[src/rtl/grid_mover.sv]
// grid_mover: owns the player tile coordinate. It steps the position on key presses
// and auto-repeats held keys. It either clamps or wraps at the map edges, and it can
// ask the collision logic whether the target tile is free before each step.
module grid_mover #(
  parameter int unsigned MAP_WIDTH    = 16,
  parameter int unsigned MAP_HEIGHT   = 16,
  parameter int unsigned COORD_W      = 4,
  parameter int unsigned INIT_X       = 0,
  parameter int unsigned INIT_Y       = 0,
  parameter int unsigned WRAP_MODE    = 0,
  parameter int unsigned USE_BLOCK    = 1,
  parameter int unsigned REPEAT_DELAY = 25,
  parameter int unsigned REPEAT_RATE  = 8
) (
  input  logic               clk,
  input  logic               rst_n,
  input  logic [3:0]         move,
  input  logic               load,
  input  logic [COORD_W-1:0] load_x,
  input  logic [COORD_W-1:0] load_y,
  input  logic               blk_ack,
  input  logic               blk_hit,
  output logic               blk_req,
  output logic [COORD_W-1:0] blk_x,
  output logic [COORD_W-1:0] blk_y,
  output logic [COORD_W-1:0] pos_x,
  output logic [COORD_W-1:0] pos_y,
  output logic [3:0]         allow,
  output logic               moved,
  output logic               bumped,
  output logic               busy
);

  localparam int unsigned CntMax = (REPEAT_DELAY > REPEAT_RATE) ? REPEAT_DELAY : REPEAT_RATE;
  localparam int unsigned CntW   = (CntMax > 1) ? $clog2(CntMax) : 1;

  localparam logic [COORD_W-1:0] XMax      = COORD_W'(MAP_WIDTH - 1);
  localparam logic [COORD_W-1:0] YMax      = COORD_W'(MAP_HEIGHT - 1);
  localparam logic [CntW-1:0]    DelayLoad = CntW'(REPEAT_DELAY - 1);
  localparam logic [CntW-1:0]    RateLoad  = CntW'(REPEAT_RATE - 1);

  typedef enum logic [1:0] {StIdle, StQuery, StHold} state_e;

  state_e             state_q, state_d;
  logic [COORD_W-1:0] pos_x_q, pos_x_d, pos_y_q, pos_y_d;
  logic [COORD_W-1:0] blk_x_q, blk_x_d, blk_y_q, blk_y_d;
  logic [3:0]         prev_q, prev_d;
  logic [CntW-1:0]    cnt_q, cnt_d;
  logic               moved_q, moved_d, bumped_q, bumped_d;

  logic [3:0]         dir;
  logic [3:0]         edge_ok;
  logic [COORD_W-1:0] tgt_x, tgt_y;
  logic               in_bounds;
  logic               launch;
  logic [CntW-1:0]    launch_cnt;

  // One-hot direction from the lowest set key bit (left > down > up > right).
  always_comb begin
    dir = 4'b0000;
    if (move[0])      dir = 4'b0001;
    else if (move[1]) dir = 4'b0010;
    else if (move[2]) dir = 4'b0100;
    else if (move[3]) dir = 4'b1000;
  end

  // Edge permission per direction and the candidate target tile (wrapped form).
  always_comb begin
    edge_ok[0] = (pos_x_q != '0);
    edge_ok[1] = (pos_y_q != YMax);
    edge_ok[2] = (pos_y_q != '0);
    edge_ok[3] = (pos_x_q != XMax);
    tgt_x = pos_x_q;
    tgt_y = pos_y_q;
    case (dir)
      4'b0001: tgt_x = (pos_x_q == '0)   ? XMax : pos_x_q - COORD_W'(1);
      4'b0010: tgt_y = (pos_y_q == YMax) ? '0   : pos_y_q + COORD_W'(1);
      4'b0100: tgt_y = (pos_y_q == '0)   ? YMax : pos_y_q - COORD_W'(1);
      4'b1000: tgt_x = (pos_x_q == XMax) ? '0   : pos_x_q + COORD_W'(1);
      default: ;
    endcase
    in_bounds = (WRAP_MODE != 0) || ((dir & edge_ok) != 4'b0000);
  end

  // Next-state logic: press/repeat detection, launch handling, query completion, load.
  always_comb begin
    state_d    = state_q;
    pos_x_d    = pos_x_q;
    pos_y_d    = pos_y_q;
    blk_x_d    = blk_x_q;
    blk_y_d    = blk_y_q;
    prev_d     = prev_q;
    cnt_d      = cnt_q;
    moved_d    = 1'b0;
    bumped_d   = 1'b0;
    launch     = 1'b0;
    launch_cnt = DelayLoad;

    unique case (state_q)
      StIdle: begin
        prev_d = dir;
        if (dir != 4'b0000 && dir != prev_q) launch = 1'b1;
      end
      StHold: begin
        prev_d = dir;
        if (dir == 4'b0000) begin
          state_d = StIdle;
        end else if (dir != prev_q) begin
          launch = 1'b1;
        end else if (cnt_q == '0) begin
          launch     = 1'b1;
          launch_cnt = RateLoad;
        end else begin
          cnt_d = cnt_q - CntW'(1);
        end
      end
      StQuery: begin
        if (blk_ack) begin
          state_d = StHold;
          if (blk_hit) begin
            bumped_d = 1'b1;
          end else begin
            pos_x_d = blk_x_q;
            pos_y_d = blk_y_q;
            moved_d = 1'b1;
          end
        end
      end
      default: state_d = StIdle;
    endcase

    // The counter value chosen at launch survives a query, so repeats keep their rate.
    if (launch) begin
      cnt_d = launch_cnt;
      if (!in_bounds) begin
        bumped_d = 1'b1;
        state_d  = StHold;
      end else if (USE_BLOCK == 0) begin
        pos_x_d = tgt_x;
        pos_y_d = tgt_y;
        moved_d = 1'b1;
        state_d = StHold;
      end else begin
        blk_x_d = tgt_x;
        blk_y_d = tgt_y;
        state_d = StQuery;
      end
    end

    // Reposition overrides everything; latching dir stops a held key re-triggering.
    if (load) begin
      pos_x_d  = (load_x > XMax) ? XMax : load_x;
      pos_y_d  = (load_y > YMax) ? YMax : load_y;
      state_d  = StIdle;
      prev_d   = dir;
      moved_d  = 1'b0;
      bumped_d = 1'b0;
    end
  end

  // State and datapath registers.
  always_ff @(posedge clk or negedge rst_n) begin
    if (!rst_n) begin
      state_q  <= StIdle;
      pos_x_q  <= COORD_W'(INIT_X);
      pos_y_q  <= COORD_W'(INIT_Y);
      blk_x_q  <= '0;
      blk_y_q  <= '0;
      prev_q   <= 4'b0000;
      cnt_q    <= '0;
      moved_q  <= 1'b0;
      bumped_q <= 1'b0;
    end else begin
      state_q  <= state_d;
      pos_x_q  <= pos_x_d;
      pos_y_q  <= pos_y_d;
      blk_x_q  <= blk_x_d;
      blk_y_q  <= blk_y_d;
      prev_q   <= prev_d;
      cnt_q    <= cnt_d;
      moved_q  <= moved_d;
      bumped_q <= bumped_d;
    end
  end

  assign blk_req = (state_q == StQuery);
  assign busy    = (state_q == StQuery);
  assign blk_x   = blk_x_q;
  assign blk_y   = blk_y_q;
  assign pos_x   = pos_x_q;
  assign pos_y   = pos_y_q;
  assign allow   = (WRAP_MODE != 0) ? 4'b1111 : edge_ok;
  assign moved   = moved_q;
  assign bumped  = bumped_q;

endmodule
[config.mk]
export PLATFORM = ihp-sg13g2
export DESIGN_NAME = grid_mover
export DESIGN_NICKNAME = d
export VERILOG_FILES = /design/src/rtl/grid_mover.sv
export SDC_FILE = /design/constraint.sdc
export NUM_CORES = 1
export LEC_CHECK = 0
export ABC_AREA = 1
export BUFFER_PORTS_ARGS = -buffer_cell sg13g2_buf_2
export CAP_MARGIN = 20
export CELL_PAD_IN_SITES_DETAIL_PLACEMENT = 2
export CELL_PAD_IN_SITES_GLOBAL_PLACEMENT = 2
export CORE_UTILIZATION = 33
export DETAILED_ROUTE_END_ITERATION = 12
export PLACE_DENSITY_LB_ADDON = 0.1
export SLEW_MARGIN = 20
export SYNTH_ARGS = -nofsm -noshare
export SYNTH_HDL_FRONTEND = slang
export SYNTH_SLANG_ARGS = --single-unit
[constraint.sdc]
create_clock -name clk -period 1.4 [get_ports clk]
set_input_delay 0.42 -clock clk [delete_from_list [all_inputs] [get_ports clk]]
set_output_delay 0.42 -clock clk [all_outputs]
set_load 0.01 [all_outputs]
* Word level (Yosys, flattened, before mapping)
Index checks and enable logic that the tools add are counted.
** Storage, ports and cells
- Output and inout port bits :: 24
- Word-level logic and storage cells :: 102
- Bits in registers :: 29
** Cells by class
- Bitwise logic cells :: 1
- Reduce and logical (&&, ||, !) cells :: 19
- Mux-type cells :: 50
- Add/sub/neg operators :: 5
- Eq/ne operators :: 18
** Operators with widths (number)
- two-way mux 4 bit :: 18
- two-way mux 5 bit :: 9
- case mux 4 bit (2 select lines) :: 2
- nonzero test 4 bit :: 4
- two-way mux 1 bit :: 14
- == test 4 bit, second input constant :: 3
- logical NOT 4 bit :: 3
- != test 4 bit, second input constant :: 3
- two-way mux 2 bit :: 5
- adder 4 x 1 -> 4 bit, second input constant :: 2
- != test 2 bit, second input constant :: 4
- nonzero test 2 bit :: 4
- subtractor 4 x 1 -> 4 bit, second input constant :: 2
- case mux 2 bit (3 select lines) :: 1
- AND reduction 3 bit :: 2
- logical NOT 5 bit :: 1
- subtractor 5 x 1 -> 5 bit, second input constant :: 1
- AND 4 bit :: 1
- == test 4 x 1 -> 1 bit, second input constant :: 1
- == test 4 x 2 -> 1 bit, second input constant :: 1
- == test 4 x 3 -> 1 bit, second input constant :: 1
- != test 4 x 3 -> 1 bit, second input constant :: 1
- != test 4 bit :: 1
- AND reduction 4 bit :: 1
- other kinds (8) :: 8

* Logic depth before layout (Yosys ltp)
Gate-level depths: netlist of run 1.
- Depth after elaboration :: 10
- Depth in mapped cells :: 13

* Worst setup path after synthesis of run 1
No wires, ideal clock.
- Kind :: input to register
- Start :: input port move[0]
- End :: register blk_y_q[3], in the netlist blk_y[3]
- Data arrival time :: 1139 ps
- Buffers on the path :: 1
- Stages :: 9
- Path slack :: 132 ps
- Data required time :: 1271 ps
- Cells stage by stage :: nor2_2 > nand3_1 > xnor2_1 > nand2_1 > nand2_2 > nand2_2 > nand2_2 > buf_8 > o21ai_1
** Between the ends
- Cells in the longest elaborated chain, start to end :: 6
- Elaborated cells between the ends (all ways) :: 15
- Classes of those cells :: eq/ne (3); mux (6); bitwise (1); reduce/logical (5)
** Ends and longest elaborated chain
- start, declared :: RTL line 17 : input logic [3:0] move,
- two-way mux 4 bit (*) :: RTL line 61 : if (move[0]) dir = 4'b0001;
- != test 4 bit / nonzero test 4 bit (equally long branches) :: RTL line 102, 108
- two-way mux 1 bit / logical AND 1 bit (equally long branches) :: RTL line 108, 102
- two-way mux 1 bit, on equally long branches :: RTL line 106, 102
- case mux 1 bit (2 select lines) :: RTL line 99 : unique case (state_q)
- AND reduction 2 bit (no source line)
- end signal, assigned :: RTL line 178 : blk_y_q <= blk_y_d;
- end, declared :: RTL line 46 : logic [COORD_W-1:0] blk_x_q, blk_x_d, blk_y_q, blk_y_d;
Mark *: on every way between the ends. The rest lies on a longest branch, timed or not.
A chain may end at the register's enable or synchronous reset.

* Worst setup path after layout of run 1
- Start :: register pos_y_q[1], in the netlist pos_y[1]
- End :: output port allow[2]
** Between the ends
- Cells in the longest elaborated chain, start to end :: 1
** Ends and longest elaborated chain
- start, declared :: RTL line 45 : logic [COORD_W-1:0] pos_x_q, pos_x_d, pos_y_q, pos_y_d;
- start signal, assigned :: RTL line 166 : pos_y_q <= COORD_W'(INIT_Y);
- start signal, assigned :: RTL line 176 : pos_y_q <= pos_y_d;
- nonzero test 4 bit :: RTL line 71 : edge_ok[2] = (pos_y_q != '0);
- end, declared :: RTL line 28 : output logic [3:0] allow,
Every way passes these cells.

==> results of run 1 <==
[stage by stage]
stage | hold WS (ps) | setup slack, ps | power (mW) | utilization
final | 296.1 | 115.5 | 2.398 | 0.4375
after CTS | 301.8 | 39.85 | 2.422 | 0.4354
after detailed placement | 289.8 | -107.0 | 1.964 | 0.4182
after floorplan | 267.9 | 132.4 | 1.684 | -
after global placement | 278.0 | -54.43 | 1.949 | 0.4182
after global routing | 318.0 | 10.92 | 2.538 | 0.4375
[layout make-up]
cell class / instances / share of cell area
clock buffer: 9 / 0.03499
clock inverter: 3 / 0.004373
inverter: 30 / 0.04519
multi-input combinational: 150 / 0.3557
sequential: 29 / 0.3814
timing repair buffer: 79 / 0.1783
[worst paths after layout]
check,cells after the start,end,startpoint
setup / recovery,5,allow[2],pos_y[1]$_DFFE_PN0P_
hold / removal,2,cnt_q[2]$_DFFE_PN0P_,cnt_q[2]$_DFFE_PN0P_
setup reg to reg,11,bumped$_DFF_PN0_,pos_y[1]$_DFFE_PN0P_
hold reg to reg,2,cnt_q[2]$_DFFE_PN0P_,cnt_q[2]$_DFFE_PN0P_
max in group asynchronous,2,prev_q[2]$_DFFE_PN0P_,rst_n
min in group asynchronous,1,pos_x[2]$_DFFE_PN0P_,rst_n
[tightest hold or removal path, cell delays in order (launching register included)]
cell and delay [ps]:
dfrbpq_1 180, nand2_1 40, a21oi_1 50
[kinds of logic after synthesis]
logic type	count (synthesis)	share of synthesized area
xor+xnor	5	0.02462
buf+inv	33	0.07016
flops	29	0.4819
simple gates	101	0.2776
compound gates	44	0.1458
[cells in the final DEF (no fill, tap or decap)]
master and count:
buf_1 36, nand3_1 9, a221oi_1 4, nor2_2 4, and3_1 1, a22oi_1 5, and2_1 1, dfrbpq_1 27
nor2b_1 1, o21ai_1 25, xnor2_1 4, inv_4 1, dfrbpq_2 2, buf_2 42, inv_1 32, buf_8 1
nand4_1 2, a21oi_1 10, buf_4 9, nand2b_1 7, nor3_1 2, xor2_1 1, nand3b_1 2, nand2_1 51
nor2_1 16, nand2_2 5
[where the power goes]
group | internal (mW) | switching (mW)
clock | 0.241 | 0.211
combinational | 0.236 | 0.296
sequential | 1.33 | 0.0885
total | 1.80 | 0.595
[sequential cells by signal, indices dropped and copies added, names as in the netlist]
name / cells
cnt_q: 5
blk_x: 4
blk_y: 4
pos_x: 4
pos_y: 4
prev_q: 4
state_q: 2
bumped: 1
moved: 1
[per-layer routing]
metal,GRT usage,up-vias
Metal4,0,0
Metal2,0.1730,713
Metal1,-,884
Metal5,0,-
Metal3,0.09417,16
[timing repair]
item | 4_1_cts | 5_1_grt
setup buffers | 0 | 1
resized for setup | 0 | 4
setup endpoints to repair | 0 | 12
endpoints found under the hold margin | 0 | 0
==> impl_metrics.toml, run 1 <==
[run_status]
status = "finished, final reports clean"

[power_and_ir_drop]
leakage_nw = 307.0
peakVddDrop_mv = 6.175
powerDensity_nw_per_um2 = 642.3

[synth]
synth_commonest_cells = "nand2_1, dfrbpq_1, inv_1"
synth_area_leaders = "dfrbpq_1, nand2_1, o21ai_1"
ys_ff_latch = 29
ys_seq_area_frac = 0.4819
syn_avg_cell_area_um2 = 13.91
synth_cell_types = 23
syn-num-nets = 229
yosys_warnings = 1
netlist.area_leader.share = 0.4819
synth_flop_cell = "dfrbpq_1"
synthCells = 212
synth.most_common_cell = "nand2_1"
synth_top_area_cell = "dfrbpq_1"
syn_area_um2 = 2948

[detailed_routing]
drt_first_pass_iters = 4
drc = 0
metal3WireLength_mm = 3.090
routedWlPerCell_um = 24.26
drt_wl_total_mm = 7.278
avgViaCountPerCell = 5.377
postRouteAntennaNets = 0
metal2_length_mm = 4.123
drt_iter0_drc = 57
route.metal4.wl_um = 64
vias = 1613
highest_layer = "Metal4"

[worst_setup_path]
r2r_setup_slack_ps = 170
start_kind = "flop"
critPathSlowestCell = "dfrbpq_1"
critPathArrivalTime_ps = 860
crit_fanout = 6
end_kind = "output port"
crit_chain = "nor2_2 -> inv_1 -> nor2_2 -> nand2_2 -> buf_2"
crit_buf_inv = 2
crit_family = "simple AND/OR/NAND/NOR gates"
slowest_delay_ps = 220
critPathKind = "flop to output port"
cp_data_required_time_ps = 980
critPathMostFrequentCell = "nor2_2"

[layout]
fin_cells = 300
antenna_cells_inserted = 0
design_area_um2 = 3734
drive_gt1_frac = 0.2133
fin_nets = 316
multi_input_area_um2 = 1328
regArea_um2 = 1424
n_fill_cell = 604
syn_to_final_growth_pct = 26.65

[global_routing]
grt_util_all_layers = 0.06442
grt_pass1_wl_mm = 11.52
overflow = 0
antenna_found_initial = 0
first_global_vias = 1779
grt_max_degree = 9

[timing]
rsz0062_at_grt = "no"
fmax_mhz = 778.5
tns_ps = 0
skew_ps = 4.449
maxSlewHeadroom = 0.9069
max_slew.worst_pin.slew_ps = 233.4
drv_fanout = 0
layout_min_cycle_time_ps = 1284
drv_slew = 0
hold_viol = 0
post-route-period-util = 0.9175
setup_violations = 0

[clock_network]
cts_tree = "built"
path_clk_slew_ps = 40
cts.path.max_buffers = 2
insertion_delay_ps = 220
htreeDepth = 3
cts.sinks = 29
clockRootBuffer = "buf_4"
numCtsBuffers = 9
ctsHoldBuffers = 0

[placement]
place_inst = 287
place_area_um2 = 3569
gp_routability_congestion = 0.4769
io_buffers = 40
hpwl_mm = 6.005

[floorplan]
core-area_um2 = 8535
ios = 41
tap_cells = 0
die_h_um = 129.5
rows = 24
die_w_um = 129.5
dieArea_um2 = 16780
initial_core_util = 0.3455

[hold_path]
hold_class = "flop to flop"

[job]
maxCapViolCount = 0
Note: power is estimated with default switching activity, not from simulation.
==> run 2: changes to the inputs <==
--- a/config.mk
+++ b/config.mk
@@ -13,6 +13,7 @@
 export CORE_UTILIZATION = 33
 export DETAILED_ROUTE_END_ITERATION = 12
 export PLACE_DENSITY_LB_ADDON = 0.1
+export RECOVER_POWER = 25
 export SLEW_MARGIN = 20
 export SYNTH_ARGS = -nofsm -noshare
 export SYNTH_HDL_FRONTEND = slang
==> run 2 against run 1 <==
Utilization is essentially flat. Die area did not move. Fmax unchanged. Non-clock buffer count is the same. Final cell count unchanged. Register-to-register slack is essentially flat. Via count barely moved. Clock-buffer cell count unchanged. Highest routed layer unchanged.
==> impl_metrics.toml, run 2 (synthesis results as in run 1) <==
[worst_setup_path]
start_kind = "flop"
critPathArrivalTime_ps = 860
cp_data_required_time_ps = 980
critPathKind = "flop to output port"
end_kind = "output port"
crit_fanout = 6

[detailed_routing]
avgViaCountPerCell = 5.380
postRouteAntennaNets = 0
drc = 0
routedWlPerCell_um = 24.24
drt_first_pass_iters = 4
drt_iter0_drc = 57
drt_wl_total_mm = 7.271
vias = 1614

[job]
maxCapViolCount = 0

[global_routing]
first_global_vias = 1779
grt_max_degree = 9
grt_pass1_wl_mm = 11.52
grt_util_all_layers = 0.06442
overflow = 0
antenna_found_initial = 0

[timing]
max_slew.worst_pin.slew_ps = 233.6
rsz0062_at_grt = "no"
tns_ps = 0
setup_violations = 0
fmax_mhz = 778.5
skew_ps = 4.449
layout_min_cycle_time_ps = 1284
maxSlewHeadroom = 0.9068
drv_slew = 0
hold_viol = 0
drv_fanout = 0
post-route-period-util = 0.9175

[floorplan]
tap_cells = 0
die_w_um = 129.5
initial_core_util = 0.3455
dieArea_um2 = 16780
rows = 24
core-area_um2 = 8535
ios = 41
die_h_um = 129.5

[clock_network]
insertion_delay_ps = 220
ctsHoldBuffers = 0
cts.path.max_buffers = 2
path_clk_slew_ps = 40
htreeDepth = 3
cts.sinks = 29
numCtsBuffers = 9
clockRootBuffer = "buf_4"
cts_tree = "built"

[layout]
regMostFlops = "cnt_q"
syn_to_final_growth_pct = 26.58
final_common_cell = "nand2_1"
fin_nets = 316
design_area_um2 = 3732
final_cell_mix = "nand2_1, buf_2, buf_1"
drive_gt1_frac = 0.2100
antenna_cells_inserted = 0
largest_register_ffs = 5

[placement]
gp_routability_congestion = 0.4769
place_area_um2 = 3569
hpwl_mm = 6.005
io_buffers = 40

[power_and_ir_drop]
total_power_mw = 2.398
powerDensity_nw_per_um2 = 642.5
peakVddDrop_mv = 6.175
leakage_nw = 307.0

[hold_path]
hold_class = "flop to flop"

[run_status]
status = "finished, final reports clean"
-- run 2: changes by cell type in the layout (fill, tap and decap cells not counted) --
cell,delta
buf_1,+1
buf_2,-1
-- run 2: final cells by class --
cell class / instances / area (um2)
Clock buffer: 9 / 130.6
Clock inverter: 3 / 16.33
Fill cell: 605 / 4803
Inverter: 30 / 168.7
Multi-Input combinational cell: 150 / 1328
Sequential cell: 29 / 1424
Timing Repair Buffer: 79 / 664.1
-- run 2: final timing paths --
| kind | slack [ps] | end | from | depth (start not counted) |
|---|---|---|---|---|
| max | 120 | allow[2] | pos_y[1]$_DFFE_PN0P_ | 5 |
| min | 300 | cnt_q[2]$_DFFE_PN0P_ | cnt_q[2]$_DFFE_PN0P_ | 2 |
| max reg2reg | 170 | bumped$_DFF_PN0_ | pos_y[1]$_DFFE_PN0P_ | 11 |
| min reg2reg | 300 | cnt_q[2]$_DFFE_PN0P_ | cnt_q[2]$_DFFE_PN0P_ | 2 |
| max in group asynchronous | 590 | prev_q[2]$_DFFE_PN0P_ | rst_n | 2 |
| min in group asynchronous | 510 | pos_x[0]$_DFFE_PN0P_ | rst_n | 1 |
-- run 2: worst max-delay path, cell delays in order (launching register included) --
cell and delay, ps:
dfrbpq_1 220, nor2_2 80, inv_1 70, nor2_2 80, nand2_2 80, buf_2 100
-- run 2: what timing repair did --
item | CTS | global route
endpoints found under the setup margin | 0 | 12
resized for setup | 0 | 4
setup buffers | 0 | 1
-- run 2: routing by layer --
metal	up-vias	track usage	wire length (um)
Metal5	-	0	0
Metal4	0	0	65
Metal3	16	0.09417	3090
Metal2	713	0.1730	4115
Metal1	885	-	-
-- run 2: per-stage QoR --
stage / setup slack (ps) / util / hold slack (ps) / std cells
finish: 115.5 / 0.4373 / 296.1 / 300
global route: 10.92 / 0.4373 / 318.0 / 300
CTS: 39.85 / 0.4354 / 301.8 / 299
detailed placement: -107.0 / 0.4182 / 289.8 / 287
global placement: -54.43 / 0.4182 / 278.0 / 287
floorplan: 132.4 / - / 267.9 / 212
-- run 2: power by group --
| part | switching [mW] | total [mW] | internal (mW) |
|---|---|---|---|
| combinational | 0.296 | 0.532 | 0.236 |
| sequential | 0.0885 | 1.41 | 1.33 |
| clock | 0.211 | 0.452 | 0.241 |
| total | 0.595 | 2.40 | 1.80 |
==> run 3: changes to the inputs <==
--- a/config.mk
+++ b/config.mk
@@ -5,12 +5,11 @@
 export SDC_FILE = /design/constraint.sdc
 export NUM_CORES = 1
 export LEC_CHECK = 0
-export ABC_AREA = 1
 export BUFFER_PORTS_ARGS = -buffer_cell sg13g2_buf_2
 export CAP_MARGIN = 20
 export CELL_PAD_IN_SITES_DETAIL_PLACEMENT = 2
 export CELL_PAD_IN_SITES_GLOBAL_PLACEMENT = 2
-export CORE_UTILIZATION = 33
+export CORE_UTILIZATION = 38
 export DETAILED_ROUTE_END_ITERATION = 12
 export PLACE_DENSITY_LB_ADDON = 0.1
 export RECOVER_POWER = 25
==> constraint.sdc (replaced) <==
create_clock -name clk -period 1.6 [get_ports clk]
set_input_delay 0.48 -clock clk [delete_from_list [all_inputs] [get_ports clk]]
set_output_delay 0.48 -clock clk [all_outputs]
set_load 0.01 [all_outputs]
==> run 3 against run 2 <==
Final cell count fell by 16%. Register-to-register slack improved by 150 ps. Global-route usage rose by 0.50 points. Utilization rose by 3.3 points. Wire length fell by 0.52%. Sequential power fell by 13%. Synthesized cell count fell by 13%. Final area fell by 2.7%. Flip-flop and latch count did not move. Worst setup slack improved by 54 ps. Largest cell class is now multi-input gates. Area after synthesis rose by 2.7%. Die area fell by 7.9%.
==> impl_metrics.toml, run 3 <==
[run_status]
status = "finished, final reports clean"

[worst_setup_path]
start_kind = "flop"
end_kind = "output port"
critPathArrivalTime_ps = 950
cp_data_required_time_ps = 1120
critPathKind = "flop to output port"
crit_fanout = 7

[layout]
utilization = 0.4703
regMostFlops = "cnt_q"
regArea_um2 = 1421
n_fill_cell = 516
fin_nets = 268
fin_cells = 252
final_common_cell = "buf_2"
final_cell_mix = "buf_2, dfrbpq_1, buf_1"
multi_input_area_um2 = 1441
syn_to_final_growth_pct = 19.89
antenna_cells_inserted = 0
drive_gt1_frac = 0.2302
largest_register_ffs = 5

[synth]
synth_commonest_cells = "dfrbpq_1, o21ai_1, a21oi_1, nand2_1, mux2_1"
yosys_warnings = 1
netlist.area_leader.share = 0.4692
synth-simple-area-share = 0.2175
ys_seq_area_frac = 0.4692
synth.most_common_cell = "dfrbpq_1"
syn_area_um2 = 3028
synth_xor_area_frac = 0.04314
syn_avg_cell_area_um2 = 16.46
synth_cell_types = 32
ys_ff_latch = 29
muxShareOfSynthArea = 0.07190
synth_flop_cell = "dfrbpq_1"
synth_top_area_cell = "dfrbpq_1"
synth-compound-area-share = 0.1432
syn-num-nets = 201
synth_comb_area_leader = "simple AND/OR/NAND/NOR gates"
synthCells = 184
synth_area_leaders = "dfrbpq_1, mux2_1, o21ai_1"

[detailed_routing]
vias = 1556
metal2_length_mm = 3.958
routedWlPerCell_um = 28.70
drt_wl_total_mm = 7.233
drt_iter0_drc = 85
metal3WireLength_mm = 3.206
route.metal4.wl_um = 68
postRouteAntennaNets = 0
drc = 0
drt_first_pass_iters = 4
avgViaCountPerCell = 6.175

[clock_network]
clockRootBuffer = "buf_4"
cts_setup_buffers = 0
cts.path.max_buffers = 2
cts.sinks = 29
insertion_delay_ps = 230
cts.repair.resized = 0
cts_tree = "built"
numCtsBuffers = 9
ctsHoldBuffers = 0
path_clk_slew_ps = 40
htreeDepth = 3

[floorplan]
core-area_um2 = 7720
die_w_um = 124.3
rows = 23
tap_cells = 0
dieArea_um2 = 15440
die_h_um = 124.3
ios = 41
initial_core_util = 0.3922

[global_routing]
overflow = 0
grt_pass1_wl_mm = 11.72
first_global_vias = 1716
grt_util_all_layers = 0.06942
antenna_found_initial = 0
grt_max_degree = 9

[timing]
tns_ps = 0
hold_viol = 0
fmax_mhz = 698.9
skew_ps = 7.181
max_slew.worst_pin.slew_ps = 326.8
layout_min_cycle_time_ps = 1431
drv_fanout = 0
setup_slack_ps = 169.1
drv_slew = 0
maxSlewHeadroom = 0.8697
post-route-period-util = 0.8943
rsz0062_at_grt = "no"
setup_violations = 0

[power_and_ir_drop]
powerDensity_nw_per_um2 = 571.8
leakage_nw = 267.8
peakVddDrop_mv = 4.126

[placement]
io_buffers = 40
hpwl_mm = 5.739
place_inst = 240
gp_routability_congestion = 0.5278
dp_slack_ps = -0.3321

[job]
maxCapViolCount = 0

[hold_path]
hold_class = "flop to flop"
run 3: cell count changes in the layout (fill, tap and decap cells not counted), sizes merged, moves of 4 or more:
| cell | change |
|---|---|
| nor2 | -8 |
| nor2b | +11 |
| a21oi | +7 |
| buf | -14 |
| mux2 | +12 |
| o21ai | -7 |
| inv | -22 |
| nand2 | -40 |
| or2 | +4 |
run 3: critical path, stage by stage, from the launching register on:
cell,delay [ps]
dfrbpq_1,260
and2_1,150
nand3_1,170
buf_2,140
run 3: worst paths after layout:
kind                                     endpoint  slack (ps)              startpoint  cells after the start
max in group asynchronous   prev_q[2]$_DFFE_PN0P_         700                   rst_n                      2
min in group asynchronous  state_q[0]$_DFFE_PN0P_         580                   rst_n                      1
hold reg to reg              cnt_q[1]$_DFFE_PN0P_         310    cnt_q[1]$_DFFE_PN0P_                      2
hold / removal               cnt_q[1]$_DFFE_PN0P_         310    cnt_q[1]$_DFFE_PN0P_                      2
setup / recovery                         allow[3]         170    pos_x[0]$_DFFE_PN0P_                      3
setup reg to reg             pos_x[3]$_DFFE_PN0P_         320  state_q[0]$_DFFE_PN0P_                      7
run 3: logic make-up after synthesis:
group | count (synthesis)
XOR/XNOR | 9
buffers and inverters | 17
AO/OA/AOI/OAI | 44
flip-flops | 29
multiplexers | 12
AND/OR/NAND/NOR | 73
run 3: layout make-up:
class	count	share of cell area
flip-flops and latches	29	0.3913
inverters	8	0.01249
repair buffers	65	0.1589
clock inverters	3	0.004498
clock buffers	9	0.03598
multi-input cells	138	0.3968
run 3: per-layer routing:
layer / vias up / GRT usage / share of wire
Metal5: - / 0 / 0
Metal4: 0 / 0 / 0.0094
Metal3: 12 / 0.1066 / 0.44
Metal2: 744 / 0.1805 / 0.55
Metal1: 800 / - / -
run 3: per-stage QoR:
stage	hold slack (ps)	instance area (um2)	power (mW)
6_report	305.8	3631	2.076
5_1_grt	336.0	3631	2.176
4_1_cts	309.3	3634	2.090
3_5_place_dp	296.3	3487	1.678
3_3_place_gp	290.1	3487	1.661
2_1_floorplan	280.4	3028	1.468
run 3: report_power, final:
group / internal [mW] / total [mW] / switching, mW
logic: 0.226 / 0.434 / 0.208
clock network: 0.211 / 0.413 / 0.202
registers: 1.15 / 1.23 / 0.0832
